===== src/rtl/instr_fetch_sequencer.sv =====
// instr_fetch_sequencer: PC owner and fetch FSM feeding a 2-entry decode queue; define FETCH_ALIGN_CHECK_EN to trap misaligned redirects
module instr_fetch_sequencer #(
  parameter logic [31:0] RESET_PC = 32'h0000_0000,
  parameter int unsigned PC_STEP  = 4
) (
  input  logic        clk,
  input  logic        reset,
  input  logic        start,
  input  logic        halt_req,
  input  logic        redirect,
  input  logic [31:0] redirect_pc,
  output logic [31:0] imem_addr,
  input  logic [31:0] imem_data,
  output logic        inst_valid,
  input  logic        inst_ready,
  output logic [31:0] inst_data,
  output logic [31:0] inst_pc,
  output logic        busy,
  output logic        align_err
);
  typedef enum logic [1:0] {IDLE, RUN, HALT} state_t;
  state_t      state_q, state_d;
  logic [31:0] pc_q, pc_d, tgt_pc;
  logic [1:0]  cnt_q, cnt_d;
  logic        head_q, head_d, tail_q, tail_d, align_q, mis, deq, cap;
  logic [31:0] inst_q [2];
  logic [31:0] ipc_q  [2];
`ifdef FETCH_ALIGN_CHECK_EN
  assign mis    = redirect && (redirect_pc[1:0] != 2'b00);
  assign tgt_pc = redirect_pc & ~32'h3;
`else
  assign mis    = 1'b0;
  assign tgt_pc = redirect_pc;
`endif
  assign imem_addr  = pc_q;
  assign inst_valid = cnt_q != 2'd0;
  assign inst_data  = inst_q[head_q];
  assign inst_pc    = ipc_q[head_q];
  assign busy       = state_q == RUN;
  assign align_err  = align_q;
  assign deq        = inst_valid && inst_ready;
  // a full queue can still accept when the head leaves on the same edge
  assign cap        = (state_q == RUN) && !redirect && ((cnt_q != 2'd2) || deq);
  always_comb begin
    state_d = redirect ? (mis ? HALT : state_q)
            : (state_q == RUN) ? (halt_req ? HALT : RUN)
            : (start && !align_q) ? RUN : state_q;
    pc_d    = redirect ? tgt_pc : cap ? pc_q + 32'(PC_STEP) : pc_q;
    cnt_d   = redirect ? 2'd0 : cnt_q + {1'b0, cap} - {1'b0, deq};
    head_d  = redirect ? 1'b0 : head_q ^ deq;
    tail_d  = redirect ? 1'b0 : tail_q ^ cap;
  end
  always_ff @(posedge clk) begin
    if (reset) begin
      state_q <= IDLE;
      pc_q    <= RESET_PC;
      cnt_q   <= 2'd0;
      head_q  <= 1'b0;
      tail_q  <= 1'b0;
      align_q <= 1'b0;
      for (int i = 0; i < 2; i++) begin
        inst_q[i] <= 32'h0;
        ipc_q[i]  <= 32'h0;
      end
    end else begin
      state_q <= state_d;
      pc_q    <= pc_d;
      cnt_q   <= cnt_d;
      head_q  <= head_d;
      tail_q  <= tail_d;
      align_q <= align_q | mis;
      if (cap) begin
        inst_q[tail_q] <= imem_data;
        ipc_q[tail_q]  <= pc_q;
      end
    end
  end
endmodule

===== config.mk =====
export PLATFORM = ihp-sg13g2
export DESIGN_NAME = instr_fetch_sequencer
export DESIGN_NICKNAME = d
export VERILOG_FILES = /design/src/rtl/instr_fetch_sequencer.sv
export SDC_FILE = /design/constraint.sdc
export NUM_CORES = 1
export LEC_CHECK = 0
export BUFFER_PORTS_ARGS = -buffer_cell sg13g2_buf_2
export CAP_MARGIN = 20
export CORE_UTILIZATION = 50
export CTS_BUF_LIST = sg13g2_buf_2 sg13g2_buf_4 sg13g2_buf_8
export CTS_CLUSTER_SIZE = 7
export DETAILED_ROUTE_END_ITERATION = 10
export PLACE_DENSITY_LB_ADDON = 0.15
export SLEW_MARGIN = 10
export SYNTH_ARGS = -nofsm -noshare
export SYNTH_HDL_FRONTEND = slang
export SYNTH_SLANG_ARGS = --single-unit

===== constraint.sdc =====
create_clock -name clk -period 3 [get_ports clk]
set_input_delay 0.3 -clock clk [delete_from_list [all_inputs] [get_ports clk]]
set_output_delay 0.3 -clock clk [all_outputs]
set_load 0.01 [all_outputs]

# ---- After elaboration in Yosys (flattened, before gate mapping)
# Memories as Yosys holds them, arrays and structs flattened. A register that Yosys moved wholly into a read port is not among the register bits.
# Index checks and enable logic that the tools add are counted.
dict set report word_totals {
  output_inout_bits 99
  ff_bits 38
  latchBits 0
  memories 2
  inputBits 70
  ram_bits 128
  mem_bits_ro 0
  word_cells 46
}
# memory words width rd rd_clocked_by_memory_dff wr line
set mem_list {}
lappend mem_list {inst_q 2 32 1 1 2 26} ;# logic [31:0] inst_q [2];
lappend mem_list {ipc_q 2 32 1 1 2 27} ;# logic [31:0] ipc_q [2];
dict set report op_classes {
  n_eq_ne 2
  div 0
  addsub 3
  n_mul 0
  bitwise 3
  shifts 0
  n_lt_le_gt_ge 0
  reduce_logical 12
  mux 19
}
# op count
set ops {}
lappend ops {{$mux W32} 4}
lappend ops {{$reduce_or A32 Y1} 2}
lappend ops {{$add A32 B3 Y32 const B} 1}
lappend ops {{$mux W1} 11}
lappend ops {{$mux W2} 4}
lappend ops {{$reduce_bool A2 Y1} 3}
lappend ops {{$logic_and A1 B1 Y1} 3}
lappend ops {{$add A2 B1 Y2} 1}
lappend ops {{$eq A2 B1 Y1 const B} 1}
lappend ops {{$ne A2 B2 Y1 const B} 1}
lappend ops {{$reduce_and A2 Y1} 1}
lappend ops {{$reduce_or A2 Y1} 1}
lappend ops {{$sub A2 B1 Y2} 1}
lappend ops {{$xor A1 B1 Y1} 2}
lappend ops {{$logic_not A1 Y1} 1}
lappend ops {{$logic_or A1 B1 Y1} 1}
lappend ops {{$not A1 Y1} 1}

# ---- Longest topological paths before layout
# Gate-level depths: netlist (run 1).
dict set report logic_depth {
  depth_word 9
  mapped_depth 8
  depth_no_buf 6
}

# ---- Least setup slack after synthesis (run 1)
# OpenSTA, ideal clock, no wires.
dict set report synth_timing {
  path_type {register -> register}
  from {register pc_q[16], in the netlist imem_addr[16]}
  to {register pc_q[28], in the netlist imem_addr[28]}
  path_stages_with_launch 8
  setup_ns 0.127
  required_ns 2.873
  synth_period_minus_slack_ns 1.306
  setup_slack_ns 1.694
  t_arrival_ns 1.179
  n_path_buf 2
  path_cell_list {dfrbpq_1 > buf_8 > nand4_1 > nor4_2 > and4_2 > buf_8 > and4_1 > nor4_2}
}
dict set report synth_via {
  elab_chain_cells 3
}
# item line
set synth_lines {}
lappend synth_lines {{start, declared} 23} ;# logic [31:0] pc_q, pc_d, tgt_pc;
lappend synth_lines {{start signal, assigned} 67} ;# pc_q <= pc_d;
lappend synth_lines {{$add A32 B3 Y32} 48} ;# pc_d = redirect ? tgt_pc : cap ? pc_q + 32'(PC_STEP) : pc_q;
lappend synth_lines {{$mux W32 (2 in a row)} 48}
# No other way between the ends. The select of a mux whose other input is x is not followed.
# A chain may end at the register's enable or synchronous reset.

==> impl_metrics.ini, run 1 <==
[status]
status = finished, violations left
violations = fanout limit

[global_route]
grt_max_degree = 17
gr-total-overflow = 0
grt_pass1_wl_mm = 48.4
antenna_found_initial = 0
grt_pass1_vias = 7452
grt_use_total_pct = 9.41

[sta]
tns_ns = 0
fmax_mhz = 544
slew_viol_final = 0
period_needed_ns = 1.84
worstMarginPinSlew_ns = 0.376
finalClockSkew_ns = 0.00689
finalSetupViolCount = 0
drv_fanout = 1
period_share_pct = 61.3
hold_viol = 0
rsz0062_at_grt = no
relSlewSlack_pct = 85.0

[routing]
dr.pass1.iters = 4
drtIter0Drc = 224
drt-total-wl_mm = 31.1
num_vias = 7140
wire_per_inst_um = 22.5
routed_via_density = 5.17
drc = 0
postRouteAntennaNets = 0

[final_layout]
layout_commonest_cell = nand2_1
drive_above_1_share_pct = 16.3
finalNetCount = 1447
final_cell_count_no_fill = 1381
fill_cells = 1617
most-common-layout-cells = nand2_1, o21ai_1, buf_2, dfrbpq_1, tiehi
syn2layout_area_growth_pct = 23.0
diodes = 0

[floorplan]
die_area_um2 = 43900
coreArea_um2 = 29600
fp-row-count = 45
taps = 0
num_io_pins = 169
die_w_um = 210
die-height_um = 210
initial_utilization_pct = 51.4

[setup_path]
crit_start = head_q
crit_top_cell = buf_1
crit_fanout = 8
cp-end-kind = primary output
critPathMaxStageDelay_ns = 0.30
critPathLaunchType = register
r2r_start = imem_addr[2]
cp_cell_sequence = buf_1, buf_1, buf_1, nand2_1, o21ai_1, buf_2
arrival_ns = 1.54
cp_slowest_cell = dfrbpq_1
cp_data_required_time_ns = 2.70
crit_type = register to primary output

[cts]
cts_buffer_depth = 3
post_cts_resized = 0
cts_setup_buffers = 0
cts_tree = done
path_clk_slew_ns = 0.03
cts_hold_buffers = 0
cts_max_level = 5
numCtsBuffers = 49
root_buffer = buf_8
clkSinkCount = 166
worstSkewPairLatency_ns = 0.31

[placed_design]
dpl.hpwl_mm = 24.2
place_inst = 1326
portBuffers = 167
place_congestion = 0.535

[synth]
synth_cells = 992
yosysSeqAreaShare_pct = 53.4
yosys_register_bits = 166
syn_avg_cell_area_um2 = 15.4
yosys_warnings = 1
netlist_area_um2 = 15200
synth_cell_type_count = 37

[power]
ir_worst_vdd_mv = 4.15
power_density_nw_per_um2 = 278
p_leak_uw = 0.764

[worst_hold_path]
hold_class = primary input to register
holdCritStartpoint = imem_data[9]

[flow_run]
maxCapViolations = 0
## area by class of cell
| class | instances | area [um^2] | share of cell area (%) |
|---|---|---|---|
| Clock buffer | 49 | 1160 | 6.17 |
| Clock inverter | 6 | 32.7 | 0.174 |
| Inverter | 145 | 791 | 4.22 |
| Multi-Input combinational cell | 600 | 5310 | 28.3 |
| Sequential cell | 166 | 8130 | 43.4 |
| Tie cell | 167 | 1210 | 6.47 |
| Timing Repair Buffer | 248 | 2100 | 11.2 |
## worst paths after layout
kind	to	slack [ns]	cells past startpoint
worst max-delay path	inst_pc[25]	1.16	6
worst min-delay path	inst_q[0][9]	0.16	3
worst max register to register	imem_addr[23]	1.27	7
worst min register to register	ipc_q[1][24]	0.30	2
## power by group
group,internal [uW],switching [uW]
registers,3060,35.6
logic,89.6,158
clock network,1200,664
total,4350,857
## through the flow
stage / hold slack (ns) / utilization, % / total power, uW / cell area (um^2) / worst slack [ns]
after floorplan: 0.276 / - / 3270 / 16400 / 1.69
after global placement: 0.286 / 59.2 / 3360 / 17500 / 1.17
after detailed placement: 0.290 / 59.2 / 3370 / 17500 / 1.08
after CTS: 0.141 / 63.2 / 5230 / 18700 / 1.13
after global routing: 0.133 / 63.2 / 5350 / 18700 / 1.03
final: 0.162 / 63.2 / 5210 / 18700 / 1.16
## cell families after synthesis
group	synth area share, %
AO/OA/AOI/OAI	15.5
multiplexers	0.357
AND/OR/NAND/NOR	17.3
XOR/XNOR	1.72
other	0.0953
flip-flops	53.4
buffers and inverters	11.6
## per-layer routing
layer / wire length, um / share of wire, % / track usage [%]
Metal3: 14200 / 46 / 15.5
Metal2: 16300 / 52 / 22.9
Metal5: 10 / 0.032 / 0
Metal4: 531 / 1.7 / 0
## synth_stat cells
cell type      count  area, um^2
or4_2              1        16.3
nor2_1            17         123
buf_2             16         145
dfrbpq_1         166        8130
nand3_1           14         127
nor2_2             1        10.9
nand2b_1           3        27.2
a22oi_1            5        54.2
buf_8             14         330
nand2_2            1        10.9
tiehi              1        7.26
and4_2             1        16.3
and3_1             1        12.7
or2_2              1        10.9
nand2_1          221        1600
and4_1             6        87.1
a221oi_1           4        58.1
inv_1            144         784
xor2_1             2        29.0
dlygate4sd2_1      1        14.5
a21oi_1           31         281
nor3_1            16         145
buf_1             28         203
inv_2              1        7.26
or4_1              1        14.5
tielo              1        7.26
buf_4             20         290
nor4_1            14         152
or2_1              7        63.5
mux2_1             3        54.4
nor4_2             3        65.3
nor2b_1            4        36.3
or3_1              1        12.7
o21ai_1          217        1970
nand4_1            8        87.1
and2_1             1        9.07
xnor2_1           16         232
## state kept, by name, summed over array words and instances, names as in the netlist
name and flops:
inst_q 64, ipc_q 64, imem_addr 32, cnt_q 2, state_q 2, head_q 1, tail_q 1
## critical path, delay by kind of cell, from the launching register on
family                 cells  cell delay (ns)
AND/OR/NAND/NOR            1             0.10
AO/OA/AOI/OAI              1             0.05
buffers and inverters      4             0.79
flip-flops                 1             0.30
Note: power is estimated with default switching activity, not from simulation.
==> run 2, diff against run 1 <==
==> constraint.sdc (replaced) <==
create_clock -name clk -period 1.6 [get_ports clk]
set_input_delay 0.16 -clock clk [delete_from_list [all_inputs] [get_ports clk]]
set_output_delay 0.16 -clock clk [all_outputs]
set_load 0.01 [all_outputs]
==> run 2 against run 1 <==
Compared with the run above: the run still ends with fanout limit unresolved; die area is the same; clock skew is essentially flat; utilization grew 1.0 points; total power grew 88%; non-clock buffer count grew 30; clock power grew 87%; flip-flop and latch count is the same; wire length grew 1.3%; register-to-register slack lost 1.1 ns; worst setup slack lost 1.0 ns; largest cell class unchanged; largest power group unchanged.
==> impl_metrics.ini, run 2 (synthesis results as in run 1) <==
[floorplan]
fp-row-count = 45
initial_utilization_pct = 51.4
die-height_um = 210
coreArea_um2 = 29600
taps = 0
num_io_pins = 169
die_area_um2 = 43900
die_w_um = 210

[final_layout]
fill_cells = 1591
diodes = 0
stdcell_area_um2 = 19000
most-common-layout-cells = nand2_1, o21ai_1, buf_2, dfrbpq_1, tiehi
drive_above_1_share_pct = 17.2
utilization_pct = 64.2
syn2layout_area_growth_pct = 25.0
layout_commonest_cell = nand2_1
finalNetCount = 1477

[sta]
tns_ns = 0
slew_viol_final = 0
hold_viol = 0
worstMarginPinSlew_ns = 0.232
relSlewSlack_pct = 90.7
drv_fanout = 1
finalClockSkew_ns = 0.00668
finalSetupViolCount = 0
fmax_mhz = 680
period_share_pct = 91.9
rsz0062_at_grt = no
period_needed_ns = 1.47
whs_ns = 0.0263

[routing]
drc = 0
routed_via_density = 5.19
dr.pass1.iters = 4
postRouteAntennaNets = 0
wire_per_inst_um = 22.3
drt-total-wl_mm = 31.5
drtIter0Drc = 370
num_vias = 7319

[worst_hold_path]
holdCritStartpoint = imem_data[4]
hold_end = inst_q[0][4]
hold_class = primary input to register
hold_depth = 3

[setup_path]
cp_data_required_time_ns = 1.78
r2r_start = imem_addr[11]
crit_type = register to register
crit_fanout = 8
cp-end-kind = register
critPathLaunchType = register
r2r_end = imem_addr[27]
regToRegSetupSlack_ns = 0.13
arrival_ns = 1.65
r2r_cells = 5

[global_route]
gr-total-overflow = 0
grt_use_total_pct = 9.48
grt_pass1_wl_mm = 48.9
grt_pass1_vias = 7514
grt_max_degree = 17
antenna_found_initial = 0

[status]
violations = fanout limit
status = finished, violations left

[placed_design]
dpl.hpwl_mm = 24.6
portBuffers = 167
placed_area_um2 = 17800
place_congestion = 0.545

[cts]
clkSinkCount = 166
worstSkewPairLatency_ns = 0.30
cts_buffer_depth = 3
numCtsBuffers = 49
cts_max_level = 5
path_clk_slew_ns = 0.03
root_buffer = buf_8
cts_tree = done

[power]
power_density_nw_per_um2 = 513
p_leak_uw = 0.751
power_uw = 9770
ir_worst_vdd_mv = 5.12

[flow_run]
maxCapViolations = 0
run 2: where the power goes:
group | internal, uW | switching (uW)
combinational | 185 | 306
sequential | 5740 | 62.6
clock | 2250 | 1230
total | 8170 | 1600
run 2: per-stage QoR:
stage | worst slack (ns) | cells
after floorplan | 0.294 | 1157
after global placement | 0.0831 | 1350
after global routing | 0.00969 | 1411
after CTS | 0.00262 | 1405
after detailed placement | 0.0461 | 1350
final | 0.129 | 1411
run 2: final cells by class:
cell class	count	area, um^2	area share [%]
multi-input cells	600	5320	27.9
inverters	145	791	4.15
clock inverters	6	32.7	0.172
repair buffers	278	2400	12.6
flip-flops and latches	166	8130	42.7
clock buffers	49	1160	6.07
tie cells	167	1210	6.37
run 2: how the worst max path moves through the flow:
stage | startpoint | endpoint | slack [ns]
floorplan | imem_addr[16] | imem_addr[28] | 0.29
CTS | imem_addr[3] | imem_addr[30] | 0.003
detailed placement | imem_addr[3] | imem_addr[30] | 0.05
global placement | imem_addr[3] | imem_addr[13] | 0.08
global route | state_q[1] | ipc_q[1][3] | 0.01
finish | imem_addr[11] | imem_addr[27] | 0.13
run 2: critical path: stages, from the launching register on:
cell,delay [ns]
dfrbpq_1,0.28
nand4_1,0.26
nor4_2,0.24
nand4_1,0.25
o21ai_1,0.15
and4_1,0.17
run 2: timing repair:
| item | 4_1_cts | 5_1_grt |
|---|---|---|
| hold buffers | 0 | 2 |
| setup buffers | 0 | 4 |
| hold endpoints to repair | 0 | 2 |
| setup endpoints to repair | 0 | 53 |
| gates resized for setup | 0 | 4 |
run 2: routing by layer:
layer	GRT usage [%]	vias to the layer above	wire length [um]
Metal2	23.4	3202	16300
Metal1	-	3988	-
Metal3	15.3	129	14400
Metal5	0	-	0
Metal4	0.0901	0	752
==> run 3, diff against run 2 <==
--- a/config.mk
+++ b/config.mk
@@ -7,7 +7,9 @@
 export LEC_CHECK = 0
 export BUFFER_PORTS_ARGS = -buffer_cell sg13g2_buf_2
 export CAP_MARGIN = 20
-export CORE_UTILIZATION = 50
+export CELL_PAD_IN_SITES_DETAIL_PLACEMENT = 1
+export CELL_PAD_IN_SITES_GLOBAL_PLACEMENT = 1
+export CORE_UTILIZATION = 40
 export CTS_BUF_LIST = sg13g2_buf_2 sg13g2_buf_4 sg13g2_buf_8
 export CTS_CLUSTER_SIZE = 7
 export DETAILED_ROUTE_END_ITERATION = 10
==> run 3 against run 2 <==
Compared with the run above: the flow still finishes with violations (fanout limit); clock power increased by 1%; worst hold slack improved by 0.0043 ns; sequential power about the same; worst setup slack improved by 0.019 ns; sequential share of layout area decreased by 0.72 points; count of clock-buffer cells in the layout unchanged; register-to-register slack improved by 0.02 ns; largest power group unchanged; highest routed layer unchanged.
==> impl_metrics.ini, run 3 (synthesis results as in run 1) <==
[setup_path]
r2r_cells = 9
cp_data_required_time_ns = 1.78
cp_slowest_cell = dfrbpq_1
crit_fanout = 8
cp-end-kind = register
r2r_end = inst_q[0][17]
crit_start = state_q[1]
arrival_ns = 1.63
crit_top_cell = buf_2
critPathMaxStageDelay_ns = 0.18
cp_top_family = buffers and inverters
r2r_start = state_q[1]
cp_cell_sequence = nand2b_1, inv_2, nand2_2, nor4_2, buf_2, buf_4, buf_2, nand2_1, o21ai_1
regToRegSetupSlack_ns = 0.15
critPathLaunchType = register
crit_type = register to register
cp_num_buf_inv = 4
cp_num_cells = 9

[routing]
num_vias = 7360
drc = 0
dr.pass1.iters = 4
routed_via_density = 5.16
postRouteAntennaNets = 0
drt-total-wl_mm = 35.4
wire_per_inst_um = 24.8
drtIter0Drc = 325

[power]
power_density_nw_per_um2 = 508
p_leak_uw = 1.09
ir_worst_vdd_mv = 15.4

[global_route]
gr-total-overflow = 0
antenna_found_initial = 0
grt_use_total_pct = 8.89
grt_pass1_wl_mm = 54.6
grt_max_degree = 17
grt_pass1_vias = 8039

[sta]
slew_viol_final = 0
whs_ns = 0.0306
drv_fanout = 1
worstMarginPinSlew_ns = 0.462
relSlewSlack_pct = 81.6
fmax_mhz = 689
rsz0062_at_grt = no
finalSetupViolCount = 0
tns_ns = 0
period_needed_ns = 1.45
period_share_pct = 90.8
hold_viol = 0
finalClockSkew_ns = 0.00931

[placed_design]
place_congestion = 0.529
placed_area_um2 = 17800
portBuffers = 167
dpl.hpwl_mm = 27.8

[status]
violations = fanout limit
status = finished, violations left

[cts]
cts_buffer_depth = 3
root_buffer = buf_8
worstSkewPairLatency_ns = 0.31
cts_max_level = 5
path_clk_slew_ns = 0.03
clkSinkCount = 166
numCtsBuffers = 49
cts_tree = done

[worst_hold_path]
hold_depth = 3
hold_class = primary input to register
holdCritStartpoint = imem_data[31]
hold_end = inst_q[0][31]

[final_layout]
fill_cells = 2682
finalNetCount = 1491
diodes = 0
utilization_pct = 51.6
drive_above_1_share_pct = 17.7
stdcell_area_um2 = 19400
most-common-layout-cells = nand2_1, o21ai_1, buf_2, tiehi, dfrbpq_1
seq_area_um2 = 8130
layout_commonest_cell = nand2_1
syn2layout_area_growth_pct = 27.2
multi_input_area_um2 = 5340

[floorplan]
num_io_pins = 169
die_w_um = 230
taps = 0
fp-row-count = 51
die-height_um = 230
coreArea_um2 = 37600
die_area_um2 = 53000
initial_utilization_pct = 40.5

[flow_run]
maxCapViolations = 0
-- run 3: cell count changes in the layout (fill, tap and decap cells not counted), sizes merged --
cell,previous run,this run
buf,325,323
dlygate4sd3,2,18
-- run 3: per-stage QoR --
step | total power [uW] | setup slack (ns) | std cells
after CTS | 9880 | 0.0113 | 1407
after global routing | 10200 | 0.00117 | 1425
final | 9850 | 0.148 | 1425
after global placement | 6330 | 0.102 | 1351
after floorplan | 6140 | 0.294 | 1157
after detailed placement | 6340 | 0.0507 | 1351
-- run 3: power breakdown --
part / internal [uW] / total (uW) / switching [uW]
clock network: 2250 / 3530 / 1270
registers: 5740 / 5800 / 60.8
logic: 203 / 522 / 319
-- run 3: routing by layer --
metal	track usage [%]	vias to the layer above	wire length (um)
Metal5	0	-	0
Metal4	0.116	0	788
Metal3	14.5	85	16000
Metal2	21.6	3257	18600
Metal1	-	4018	-
-- run 3: area by class of cell --
cell class / instances / area share, %
Sequential cell: 166 / 42.0
Multi-Input combinational cell: 600 / 27.5
Timing Repair Buffer: 292 / 14.0
Tie cell: 167 / 6.26
Clock buffer: 49 / 5.97
Inverter: 145 / 4.08
Clock inverter: 6 / 0.169
-- run 3: how the worst max path moves through the flow --
stage | end | slack [ns]
finish | inst_q[0][17] | 0.15
global placement | inst_q[0][14] | 0.10
detailed placement | inst_q[0][12] | 0.05
CTS | inst_q[0][17] | 0.01
floorplan | imem_addr[28] | 0.29
global route | ipc_q[1][3] | 0.001
-- run 3: repair_timing --
action                                  in CTS  in global routing
resized for setup                            0                  8
endpoints found under the setup margin       0                 84
setup buffers                                0                  1
hold endpoints to repair                     1                 24
hold buffers                                 1                 17
-- run 3: worst min-delay path: cells and delay by family --
kind                   cells  cell delay, ns
buffers and inverters      1            0.06
AOI/OAI and AO/OA          1            0.04
and+or+nand+nor            1            0.04
